===== config.mk =====
export PLATFORM = ihp-sg13g2
export DESIGN_NAME = regfile_op_sequencer
export DESIGN_NICKNAME = d
export VERILOG_FILES = /design/src/rtl/regfile_op_sequencer.sv
export SDC_FILE = /design/constraint.sdc
export NUM_CORES = 1
export LEC_CHECK = 0
export BUFFER_PORTS_ARGS = -buffer_cell sg13g2_buf_2
export CORE_MARGIN = 25
export CORE_UTILIZATION = 55
export CTS_CLUSTER_SIZE = 4
export DETAILED_ROUTE_END_ITERATION = 7
export GPL_ROUTABILITY_DRIVEN = 0
export MAX_ROUTING_LAYER = Metal4
export PLACE_DENSITY_LB_ADDON = 0.3
export RECOVER_POWER = 25
export SLEW_MARGIN = 20
export SYNTH_ARGS = -nofsm -noshare
export SYNTH_HDL_FRONTEND = slang
export SYNTH_SLANG_ARGS = --single-unit

===== constraint.sdc =====
create_clock -name clk -period 2.9 [get_ports clk]
set_input_delay 0.58 -clock clk [delete_from_list [all_inputs] [get_ports clk]]
set_output_delay 0.58 -clock clk [all_outputs]
set_load 0.05 [all_outputs]

===== src/rtl/regfile_op_sequencer.sv =====
// Execute/writeback sequencer for the 8x8 2R1W register file: READ -> EXEC -> WRITE per instruction.
// Optional STATUS_FLAGS_EN adds registered zero_flag/carry_flag outputs updated in EXEC.
module regfile_op_sequencer #(
  parameter int DATA_WIDTH = 8,
  parameter int ADDR_WIDTH = 3
) (
  input  logic                  clk,
  input  logic                  rst_n,
  input  logic                  instr_valid,
  output logic                  instr_ready,
  input  logic [2:0]            instr_op,
  input  logic [ADDR_WIDTH-1:0] instr_rd,
  input  logic [ADDR_WIDTH-1:0] instr_rs1,
  input  logic [ADDR_WIDTH-1:0] instr_rs2,
  output logic [ADDR_WIDTH-1:0] read_address_1,
  output logic [ADDR_WIDTH-1:0] read_address_2,
  output logic                  read_enable,
  input  logic [DATA_WIDTH-1:0] read_data_1,
  input  logic [DATA_WIDTH-1:0] read_data_2,
  output logic [ADDR_WIDTH-1:0] write_address,
  output logic [DATA_WIDTH-1:0] write_data,
  output logic                  write_enable,
  output logic                  done,
  output logic                  busy
`ifdef STATUS_FLAGS_EN
  ,
  output logic                  zero_flag,
  output logic                  carry_flag
`endif
);

  typedef enum logic [1:0] {IDLE, READ, EXEC, WRITE} state_e;
  typedef enum logic [2:0] {
    OP_ADD = 3'b000, OP_SUB = 3'b001, OP_AND = 3'b010, OP_OR  = 3'b011,
    OP_XOR = 3'b100, OP_MOV = 3'b101, OP_NOT = 3'b110, OP_SHL = 3'b111
  } op_e;

  state_e                state_q, state_d;
  op_e                   op_q, op_d;
  logic [ADDR_WIDTH-1:0] rd_q, rd_d, rs1_q, rs1_d, rs2_q, rs2_d, wr_addr_q, wr_addr_d;
  logic [DATA_WIDTH-1:0] result_q, result_d;
  logic                  ready_q, ready_d, busy_q, busy_d, ren_q, ren_d, wen_q, wen_d;
  logic [DATA_WIDTH-1:0] alu_res;
  logic                  alu_carry;
  logic [DATA_WIDTH:0]   sum_ext;

  always_comb begin
    alu_res   = '0;
    alu_carry = 1'b0;
    sum_ext   = {1'b0, read_data_1} + {1'b0, read_data_2};
    unique case (op_q)
      OP_ADD: begin alu_res = sum_ext[DATA_WIDTH-1:0]; alu_carry = sum_ext[DATA_WIDTH]; end
      OP_SUB: begin alu_res = read_data_1 - read_data_2; alu_carry = (read_data_1 < read_data_2); end
      OP_AND: alu_res = read_data_1 & read_data_2;
      OP_OR:  alu_res = read_data_1 | read_data_2;
      OP_XOR: alu_res = read_data_1 ^ read_data_2;
      OP_MOV: alu_res = read_data_1;
      OP_NOT: alu_res = ~read_data_1;
      OP_SHL: begin alu_res = {read_data_1[DATA_WIDTH-2:0], 1'b0}; alu_carry = read_data_1[DATA_WIDTH-1]; end
      default: alu_res = '0;
    endcase
  end

`ifdef STATUS_FLAGS_EN
  logic zero_q, zero_d, carry_q, carry_d;
  assign zero_flag  = zero_q;
  assign carry_flag = carry_q;
`endif

  always_comb begin
    state_d   = state_q;
    op_d      = op_q;
    rd_d      = rd_q;
    rs1_d     = rs1_q;
    rs2_d     = rs2_q;
    wr_addr_d = wr_addr_q;
    result_d  = result_q;
`ifdef STATUS_FLAGS_EN
    zero_d    = zero_q;
    carry_d   = carry_q;
`endif
    unique case (state_q)
      IDLE: if (instr_valid && ready_q) begin
        op_d    = op_e'(instr_op);
        rd_d    = instr_rd;
        rs1_d   = instr_rs1;
        rs2_d   = instr_rs2;
        state_d = READ;
      end
      READ: state_d = EXEC;
      EXEC: begin
        // Operands sampled at the end of EXEC so a registered-read file also works.
        result_d  = alu_res;
        wr_addr_d = rd_q;
`ifdef STATUS_FLAGS_EN
        zero_d    = (alu_res == '0);
        carry_d   = alu_carry;
`endif
        state_d   = WRITE;
      end
      WRITE: state_d = IDLE;
      default: state_d = IDLE;
    endcase
    // Handshake/enable outputs are registered from the next state.
    ready_d = (state_d == IDLE);
    busy_d  = (state_d != IDLE);
    ren_d   = (state_d == READ) || (state_d == EXEC);
    wen_d   = (state_d == WRITE);
  end

  always_ff @(posedge clk or negedge rst_n) begin
    if (!rst_n) begin
      state_q   <= IDLE;
      op_q      <= OP_ADD;
      rd_q      <= '0;
      rs1_q     <= '0;
      rs2_q     <= '0;
      wr_addr_q <= '0;
      result_q  <= '0;
      ready_q   <= 1'b1;
      busy_q    <= 1'b0;
      ren_q     <= 1'b0;
      wen_q     <= 1'b0;
`ifdef STATUS_FLAGS_EN
      zero_q    <= 1'b0;
      carry_q   <= 1'b0;
`endif
    end else begin
      state_q   <= state_d;
      op_q      <= op_d;
      rd_q      <= rd_d;
      rs1_q     <= rs1_d;
      rs2_q     <= rs2_d;
      wr_addr_q <= wr_addr_d;
      result_q  <= result_d;
      ready_q   <= ready_d;
      busy_q    <= busy_d;
      ren_q     <= ren_d;
      wen_q     <= wen_d;
`ifdef STATUS_FLAGS_EN
      zero_q    <= zero_d;
      carry_q   <= carry_d;
`endif
    end
  end

  assign instr_ready    = ready_q;
  assign busy           = busy_q;
  assign read_enable    = ren_q;
  assign write_enable   = wen_q;
  assign done           = wen_q;
  assign read_address_1 = rs1_q;
  assign read_address_2 = rs2_q;
  assign write_address  = wr_addr_q;
  assign write_data     = result_q;

endmodule


==> results of run 1 <==
worst register-to-register path, stage by stage (launching register included):
cell and delay (ns):
dfrbpq_1 0.21, buf_1 0.14, buf_1 0.17, buf_1 0.19, a21oi_1 0.11, xnor2_1 0.20, or2_1 0.17, and3_1 0.08
a221oi_1 0.21, nand3_1 0.13, a21oi_1 0.12, nand2b_1 0.11, nand4_1 0.11
stage by stage:
| step | power (mW) | area (um2) |
|---|---|---|
| 2_1_floorplan | 1.68 | 3820 |
| 3_3_place_gp | 1.93 | 4300 |
| 3_5_place_dp | 1.96 | 4300 |
| 4_1_cts | 2.18 | 4450 |
| 5_1_grt | 2.31 | 4450 |
| 6_report | 2.17 | 4450 |
routing by layer:
metal   GRT usage, %  routed length, um  vias up  share of wire (%)
Metal1             -                  -     1108                  -
Metal2          17.6               4600      913                 56
Metal3          9.52               3390       52                 41
Metal4             0                230        0                2.8
Metal5             -                  0        -                  0
registers in the layout (all words and copies together) (netlist names):
signal          cells
write_data          8
op_q                3
rd_q                3
read_address_1      3
read_address_2      3
write_address       3
state_q             2
busy                1
done                1
instr_ready         1
read_enable         1
cells in the final DEF, fill, tap and decap left out:
cell type  instances
buf_2             51
a21oi_1           33
nand2_1           30
o21ai_1           29
dfrbpq_1          29
buf_1             28
inv_1             17
nor2_1            15
mux2_1            14
xnor2_1           14
nand2b_1          11
a221oi_1          10
buf_4              9
nor3_1             8
nand3_1            7
nand4_1            7
nor2b_1            5
a22oi_1            5
xor2_1             5
and2_1             4
nor4_1             3
a21o_1             3
or2_1              2
nor2_2             1
and4_1             1
and3_1             1
final cells by class:
class	instances	share of cell area [%]
Timing Repair Buffer	79	15.0
Clock buffer	9	2.94
Clock inverter	3	0.367
Sequential cell	29	31.9
Inverter	14	1.71
Multi-Input combinational cell	208	48.1
worst max path at each step:
stage                         end            from  slack (ns)  depth (start not counted)
finish              write_data[5]  read_data_1[1]        0.79                         12
CTS                 write_data[5]  read_data_1[1]        0.80                         12
floorplan           write_data[7]  read_data_2[1]        0.94                         10
detailed placement  write_data[5]  read_data_1[1]        0.57                         12
global placement    write_data[5]  read_data_1[1]        0.61                         12
global route        write_data[7]         op_q[0]        0.59                         12
power by group through the flow:
stage / Clock (mW) / Sequential (mW) / Combinational, mW
2_1_floorplan: 0 / 1.08 / 0.599
3_3_place_gp: 0 / 0.890 / 1.04
3_5_place_dp: 0 / 0.893 / 1.06
4_1_cts: 0.216 / 0.893 / 1.07
5_1_grt: 0.231 / 0.908 / 1.17
6_report: 0.214 / 0.890 / 1.07
logic make-up (layout without fill, tap and decap cells):
| kind of cell | count (synthesis) | count (layout) | synth area share, % |
|---|---|---|---|
| DFF | 29 | 29 | 37.2 |
| AOI/OAI and AO/OA | 80 | 80 | 20.9 |
| muxes | 14 | 14 | 6.65 |
| and+or+nand+nor | 95 | 95 | 21.2 |
| buffers and inverters | 35 | 105 | 6.84 |
| xor gates and xnor gates | 19 | 19 | 7.22 |
==> results.json, run 1 <==
{
  "r2r.worst_path.cells": 12,
  "cellLeakagePower_nw": 156,
  "hpwlAfterDp_um": 6440,
  "port_buffers": 52,
  "cts_sinks": 29,
  "io_pins": 53,
  "area.sequential_mm2": 0.00142,
  "grt_pass1_vias": 2073,
  "vias_per_cell": 6.06,
  "drt_pass1_iterations": 4,
  "hp-start": "write_data[2]",
  "cts_resized": 0,
  "drt-initial-drc-count": 178,
  "combPwrFrac_pct": 49.1,
  "synthTopCellsByCount": "a21oi_1 (33), nand2_1 (30), dfrbpq_1 (29), o21ai_1 (29), buf_1 (17)",
  "setup_slack_ns": 0.787,
  "synth_most_common_cell": "a21oi_1",
  "hold_viol": 0,
  "die_height_um": 133,
  "overflow": 0,
  "rsz0062_at_grt": "false",
  "cts_tree": "built",
  "cp_data_required_time_ns": 2.97,
  "postCtsSetupBuffers": 0,
  "clkTransAtPathRegs_ns": 0.04,
  "multi_input_area_mm2": 0.00214,
  "relSlewSlack_pct": 83.1,
  "antenna_left": 0,
  "rrSetupSlack_ns": 0.80,
  "routedWlPerCell_um": 24.0,
  "vias": 2073,
  "p_clk_share_pct": 9.9,
  "fillerInstances": 338,
  "cp_data_arrival_time_ns": 2.19,
  "whs_ns": 0.283,
  "numCtsBuffers": 9,
  "netlist_top_cells_area": "dfrbpq_1 (37%), a21oi_1 (7.8%), o21ai_1 (6.9%), mux2_1 (6.6%), nand2_1 (5.7%)",
  "critical_path_buf_inv_count": 2,
  "rr_endpoint": "write_data[7]",
  "initial_utilization_pct": 58.3,
  "synth-seq-area-share_pct": 37.2,
  "clock_skew_ns": 0.00673,
  "yosysUniqueCellTypes": 27,
  "ctsHoldBuffers": 0,
  "p_sw_share_pct": 39.3,
  "dp_slack_ns": 0.565,
  "min_path_type": "flop to flop",
  "p_int_mw": 1.32,
  "max-vdd-ir-drop_mv": 3.68,
  "fin_crit_ns": 2.11,
  "path_max_fanout": 8,
  "postLayoutCoreUtil_pct": 67.9,
  "final-setup-viol-count": 0,
  "clockBufferDepth": 2,
  "powerDensity_mw_per_mm2": 488,
  "critical_path_class": "input port to flop",
  "hold_depth": 2,
  "end_kind": "flop",
  "ys_ff_latch": 29,
  "holdPathEnd": "write_data[2]",
  "instances_no_fill": 342,
  "max_freq_ghz": 0.473,
  "grt_max_degree": 9,
  "syn_area_mm2": 0.00382,
  "synth_warnings": 1,
  "drv_fanout": 0,
  "synth.largest_area_cell": "dfrbpq_1",
  "drive_gt1_share_pct": 17.8,
  "tns_ns": 0,
  "root_buffer": "buf_4",
  "critical_path.max_stage_delay_ns": 0.29,
  "n_tap_cell": 0,
  "drc": 0,
  "p_seq_share_pct": 41.0,
  "fin_crit_sh_pct": 72.9,
  "rows": 21,
  "ys.flop_type": "dfrbpq_1",
  "worstReg2RegStart": "op_q[0]",
  "place_inst": 330,
  "synthToLayoutAreaGrowth_pct": 16.4,
  "nets": 372,
  "die_x_um": 133,
  "clk_latency_ns": 0.21,
  "crit_chain": "buf_2, buf_1, nand2b_1, and4_1, o21ai_1, nand4_1, nand3_1, a21oi_1, o21ai_1, xnor2_1, a221oi_1, o21ai_1",
  "htree_levels": 3,
  "dieArea_mm2": 0.0178,
  "drv_cap": 0,
  "start_kind": "input port",
  "num_antenna_cells": 0,
  "synth_nets": 303,
  "synth_cells": 272,
  "track_usage_pct": 9.08,
  "worstMarginPinSlew_ns": 0.425,
  "syn_avg_cell_area_um2": 14.0,
  "synth_top_area_share_pct": 37.2,
  "slew_viol_final": 0,
  "wirelength_um": 8220,
  "core-area_mm2": 0.00655,
  "antenna_found_initial": 0,
  "cpMostUsedCell": "o21ai_1",
  "status": "complete, no violations",
  "p_sw_mw": 0.853,
  "slowest_stage": "nand4_1",
  "grt_pass1_wl_um": 13300,
  "crit_family": "simple AND/OR/NAND/NOR gates"
}
Power figures use the tool's default switching activity.
==> run 2: changes to the inputs <==
--- a/config.mk
+++ b/config.mk
@@ -5,9 +5,10 @@
 export SDC_FILE = /design/constraint.sdc
 export NUM_CORES = 1
 export LEC_CHECK = 0
+export ABC_AREA = 1
 export BUFFER_PORTS_ARGS = -buffer_cell sg13g2_buf_2
 export CORE_MARGIN = 25
-export CORE_UTILIZATION = 55
+export CORE_UTILIZATION = 54
 export CTS_CLUSTER_SIZE = 4
 export DETAILED_ROUTE_END_ITERATION = 7
 export GPL_ROUTABILITY_DRIVEN = 0
==> constraint.sdc (replaced) <==
create_clock -name clk -period 2 [get_ports clk]
set_input_delay 0.4 -clock clk [delete_from_list [all_inputs] [get_ports clk]]
set_output_delay 0.4 -clock clk [all_outputs]
set_load 0.05 [all_outputs]
==> results.json, run 2 <==
{
  "status": "complete, no violations",
  "fin_crit_ns": 1.76,
  "numCtsBuffers": 9,
  "synth_cells": 225,
  "rr_endpoint": "write_data[7]",
  "worstReg2RegStart": "op_q[1]",
  "n_tap_cell": 0,
  "ys_ff_latch": 29,
  "powerDensity_mw_per_mm2": 716,
  "critical_path_class": "flop to flop",
  "die_height_um": 127,
  "drt-initial-drc-count": 110,
  "vias": 1664,
  "syn_avg_cell_area_um2": 14.4,
  "max-vdd-ir-drop_mv": 5.36,
  "place_inst": 282,
  "rrSetupSlack_ns": 0.24,
  "drv_cap": 0,
  "root_buffer": "buf_4",
  "final_common_cell": "buf_2",
  "synth-simple-area-share_pct": 26.0,
  "slowest_stage": "dfrbpq_1",
  "drv_fanout": 0,
  "clockBufferDepth": 2,
  "crit_path_end": "write_data[7]",
  "critical_path.max_stage_delay_ns": 0.24,
  "synthToLayoutAreaGrowth_pct": 20.2,
  "synth_nets": 256,
  "cp_data_arrival_time_ns": 1.85,
  "wirelength_um": 6810,
  "synthMuxAreaShare_pct": 5.61,
  "synth.largest_area_cell": "dfrbpq_1",
  "cpMostUsedCell": "nand2_2",
  "ctsHoldBuffers": 0,
  "grt_max_degree": 9,
  "cts_sinks": 29,
  "drive_gt1_share_pct": 24.5,
  "rsz0062_at_grt": "false",
  "crit_chain": "nor2_2, nand2_2, nand3_1, nand3_1, a21oi_2, nand2_2, nand3_1, nand2_2, nand2_2, nand2_2, nand2_2, nand2_2, nand2_2, nand2_1, nand2_1, nand3_1, a21oi_1",
  "clkTransAtPathRegs_ns": 0.04,
  "slew_viol_final": 0,
  "cts_tree": "built",
  "initial_utilization_pct": 55.7,
  "tns_ns": 0,
  "core-area_mm2": 0.00581,
  "netlist_top_cells_area": "dfrbpq_1 (44%), nand2_1 (6.7%), mux2_1 (5.6%), nor2_1 (4.9%), inv_1 (4.7%)",
  "synth_most_common_cell": "nand2_1",
  "critical_path_buf_inv_count": 0,
  "final_cell_mix": "buf_2 (51), inv_1 (31), nand2_1 (30), dfrbpq_1 (29), nor2_1 (22)",
  "fin_crit_sh_pct": 87.9,
  "max_freq_ghz": 0.569,
  "end_kind": "flop",
  "cts_resized": 0,
  "drc": 0,
  "postCtsSetupBuffers": 0,
  "grt_pass1_vias": 1755,
  "start_kind": "flop",
  "syn_area_mm2": 0.00323,
  "port_buffers": 52,
  "overflow": 0,
  "crit_start": "op_q[1]",
  "final-setup-viol-count": 0,
  "die_x_um": 127,
  "yosysUniqueCellTypes": 22,
  "synth-compound-area-share_pct": 13.4,
  "clock_skew_ns": 0.00256,
  "cp_data_required_time_ns": 2.09,
  "relSlewSlack_pct": 86.5,
  "clk_latency_ns": 0.22,
  "dieArea_mm2": 0.0162,
  "synthTopCellsByCount": "nand2_1 (30), dfrbpq_1 (29), inv_1 (28)",
  "largest_reg_flops": 8,
  "vias_per_cell": 5.66,
  "routedWlPerCell_um": 23.2,
  "synth_comb_area_leader": "simple AND/OR/NAND/NOR gates",
  "path_max_fanout": 8,
  "antenna_found_initial": 0,
  "crit_family": "simple AND/OR/NAND/NOR gates",
  "worst-path-stages": 17,
  "ys.flop_type": "dfrbpq_1",
  "hpwlAfterDp_um": 5540,
  "synth_top_area_share_pct": 43.9,
  "nets": 324,
  "hold_viol": 0,
  "drt_pass1_iterations": 4,
  "grt_pass1_wl_um": 10700,
  "min_path_type": "flop to flop",
  "num_antenna_cells": 0,
  "cellLeakagePower_nw": 141,
  "antenna_left": 0,
  "synth_warnings": 1,
  "r2r.worst_path.cells": 17,
  "htree_levels": 3,
  "io_pins": 53,
  "worstMarginPinSlew_ns": 0.340,
  "rows": 20,
  "synth-seq-area-share_pct": 43.9,
  "yosys.area_share.xor_xnor_pct": 5.39,
  "instances_no_fill": 294,
  "track_usage_pct": 8.41
}
[run 2: changes by cell type after synthesis, sizes merged, moves of 7 or more]
cell	previous run	this run
buf	21	4
inv	14	28
nand3	7	15
nand4	7	0
nor2	16	23
nand2	30	40
o21ai	29	15
a21oi	33	15
[run 2: logic make-up after synthesis]
logic type	count (synthesis)
buffers and inverters	32
flip-flops	29
AO/OA/AOI/OAI	43
XOR/XNOR	12
AND/OR/NAND/NOR	99
multiplexers	10
[run 2: how the worst min path moves through the flow]
stage	startpoint	end	slack, ns	depth (start not counted)
after floorplan	rd_q[2]	rd_q[2]	0.27	2
after global placement	write_data[0]	write_data[0]	0.28	2
after detailed placement	write_data[0]	write_data[0]	0.28	2
after CTS	write_data[0]	write_data[0]	0.29	2
after global routing	write_data[0]	write_data[0]	0.31	2
final	write_data[0]	write_data[0]	0.29	2
[run 2: per-layer routing]
metal	routed length, um	track usage [%]	vias up	part of all wire (%)
Metal1	-	-	906	-
Metal2	3750	15.3	730	55
Metal5	0	-	-	0
Metal3	2930	9.58	28	43
Metal4	129	0	0	1.9
[run 2: worst register-to-register path, stage by stage, from the launching register on]
cell and delay [ns]:
dfrbpq_1 0.24, nor2_2 0.21, nand2_2 0.18, nand3_1 0.09, nand3_1 0.13, a21oi_2 0.11, nand2_2 0.07, nand3_1 0.07
nand2_2 0.07, nand2_2 0.04, nand2_2 0.06, nand2_2 0.04, nand2_2 0.05, nand2_2 0.04, nand2_1 0.05, nand2_1 0.04
nand3_1 0.07, a21oi_1 0.08
[run 2: metrics by stage]
| step | power, mW | utilization [%] | hold slack [ns] | area (um2) | setup slack, ns |
|---|---|---|---|---|---|
| after global routing | 2.96 | 66.9 | 0.313 | 3890 | 0.0396 |
| after CTS | 2.81 | 67.0 | 0.295 | 3890 | 0.260 |
| after floorplan | 2.13 | - | 0.269 | 3230 | 0.485 |
| after global placement | 2.46 | 64.4 | 0.279 | 3740 | 0.317 |
| after detailed placement | 2.49 | 64.4 | 0.282 | 3740 | 0.253 |
| final | 2.78 | 66.9 | 0.289 | 3890 | 0.241 |
[run 2: power by group]
group	total, mW	switching [mW]	internal [mW]
Combinational	1.22	0.808	0.409
Clock	0.310	0.141	0.168
Sequential	1.26	0.0924	1.16
[run 2: layout make-up]
type	instances	area (um2)
Fill cell	307	1920
Multi-Input combinational cell	164	1630
Sequential cell	29	1420
Timing Repair Buffer	61	535
Inverter	28	152
Clock buffer	9	131
Clock inverter	3	16.3
==> run 3: changes to the inputs <==
==> constraint.sdc (replaced) <==
create_clock -name clk -period 1.7 [get_ports clk]
set_input_delay 0.34 -clock clk [delete_from_list [all_inputs] [get_ports clk]]
set_output_delay 0.34 -clock clk [all_outputs]
set_load 0.05 [all_outputs]
==> results.json, run 3 (same netlist as run 2, synthesis figures left out) <==
{
  "cp_data_arrival_time_ns": 1.61,
  "drt_pass1_iterations": 4,
  "clk_latency_ns": 0.21,
  "rows": 20,
  "die_x_um": 127,
  "grt_pass1_vias": 1766,
  "hpwlAfterDp_um": 5590,
  "hold_viol": 0,
  "nets": 327,
  "rsz0062_at_grt": "false",
  "rrSetupSlack_ns": 0.18,
  "htree_levels": 3,
  "track_usage_pct": 8.35,
  "drv_cap": 0,
  "antenna_found_initial": 0,
  "max-vdd-ir-drop_mv": 6.66,
  "final_cell_mix": "buf_2 (51), inv_1 (31), nand2_1 (30), dfrbpq_1 (28), nor2_1 (22)",
  "drive_gt1_share_pct": 24.6,
  "num_antenna_cells": 0,
  "cts_sinks": 29,
  "vias": 1705,
  "antenna_left": 0,
  "grt_max_degree": 9,
  "root_buffer": "buf_4",
  "dieArea_mm2": 0.0162,
  "vias_per_cell": 5.74,
  "path_max_fanout": 7,
  "r2r.worst_path.cells": 17,
  "end_kind": "flop",
  "drv_fanout": 0,
  "synthToLayoutAreaGrowth_pct": 20.9,
  "start_kind": "flop",
  "port_buffers": 52,
  "die_height_um": 127,
  "cellLeakagePower_nw": 138,
  "io_pins": 53,
  "fin_crit_ns": 1.52,
  "tns_ns": 0,
  "ctsHoldBuffers": 0,
  "wl_metal4_um": 108,
  "clkTransAtPathRegs_ns": 0.04,
  "grt_pass1_wl_um": 10600,
  "clockBufferDepth": 2,
  "largest_reg_flops": 8,
  "drc": 0,
  "relSlewSlack_pct": 85.1,
  "initial_utilization_pct": 55.7,
  "max_freq_ghz": 0.659,
  "n_tap_cell": 0,
  "hold_depth": 2,
  "min_path_type": "flop to flop",
  "metal2_length_um": 3650,
  "critical_path_class": "flop to flop",
  "power_mw": 3.29,
  "cts_tree": "built",
  "slew_viol_final": 0,
  "numCtsBuffers": 9,
  "fin_crit_sh_pct": 89.2,
  "overflow": 0,
  "final_common_cell": "buf_2",
  "final-setup-viol-count": 0,
  "worstMarginPinSlew_ns": 0.373,
  "powerDensity_mw_per_mm2": 843,
  "drt-initial-drc-count": 104,
  "core-area_mm2": 0.00581,
  "routedWlPerCell_um": 23.2,
  "cp_data_required_time_ns": 1.79,
  "status": "complete, no violations",
  "wl_metal3_um": 3140,
  "wirelength_um": 6900,
  "clock_skew_ns": 0.00375
}
[run 3: through the flow]
stage / instance area (um2) / instances / util, % / hold WS [ns] / worst slack [ns]
detailed placement: 3760 / 284 / 64.7 / 0.281 / 0.0294
CTS: 3900 / 296 / 67.2 / 0.293 / 0.120
finish: 3910 / 297 / 67.3 / 0.289 / 0.184
global placement: 3760 / 284 / 64.7 / 0.280 / 0.0857
floorplan: 3230 / 225 / - / 0.269 / 0.240
global route: 3910 / 297 / 67.3 / 0.295 / 0.00350
[run 3: layer usage]
layer | track usage [%] | part of all wire, % | vias to the layer above
Metal1 | - | - | 913
Metal4 | 0 | 1.6 | 0
Metal5 | - | 0 | -
Metal2 | 14.8 | 53 | 764
Metal3 | 9.83 | 45 | 28
[run 3: final cells by class]
cell class | count | area [um2]
Fill cell | 310 | 1900
Multi-Input combinational cell | 164 | 1630
Sequential cell | 29 | 1420
Timing Repair Buffer | 64 | 557
Inverter | 28 | 152
Clock buffer | 9 | 131
Clock inverter | 3 | 16.3
[run 3: power breakdown]
part	internal (mW)	total, mW	switching, mW
Clock	0.198	0.361	0.162
Combinational	0.489	1.45	0.963
Sequential	1.37	1.48	0.111
Total	2.06	3.29	1.24
[run 3: critical path, stage by stage (launching register included)]
cell and delay, ns:
dfrbpq_2 0.22, nor2_2 0.08, nand2_2 0.09, nand3_1 0.08
nand3_1 0.14, a21oi_2 0.12, nand2_2 0.07, nand3_1 0.06
nand2_2 0.07, nand2_2 0.04, nand2_2 0.06, nand2_2 0.04
nand2_2 0.05, nand2_2 0.04, nand2_1 0.05, nand2_1 0.04
nand3_1 0.07, a21oi_1 0.08
[run 3: worst paths after layout]
kind | startpoint | endpoint
worst max-delay path | op_q[1] | write_data[7]
worst min-delay path | write_data[0] | write_data[0]
worst max register to register | op_q[1] | write_data[7]
worst min register to register | write_data[0] | write_data[0]
max in group asynchronous | rst_n | write_data[0]
min in group asynchronous | rst_n | read_address_2[0]
[run 3: timing repair]
action                     4_1_cts  5_1_grt
setup buffers                    0        1
setup endpoints to repair        0        2
resized for setup                0        1
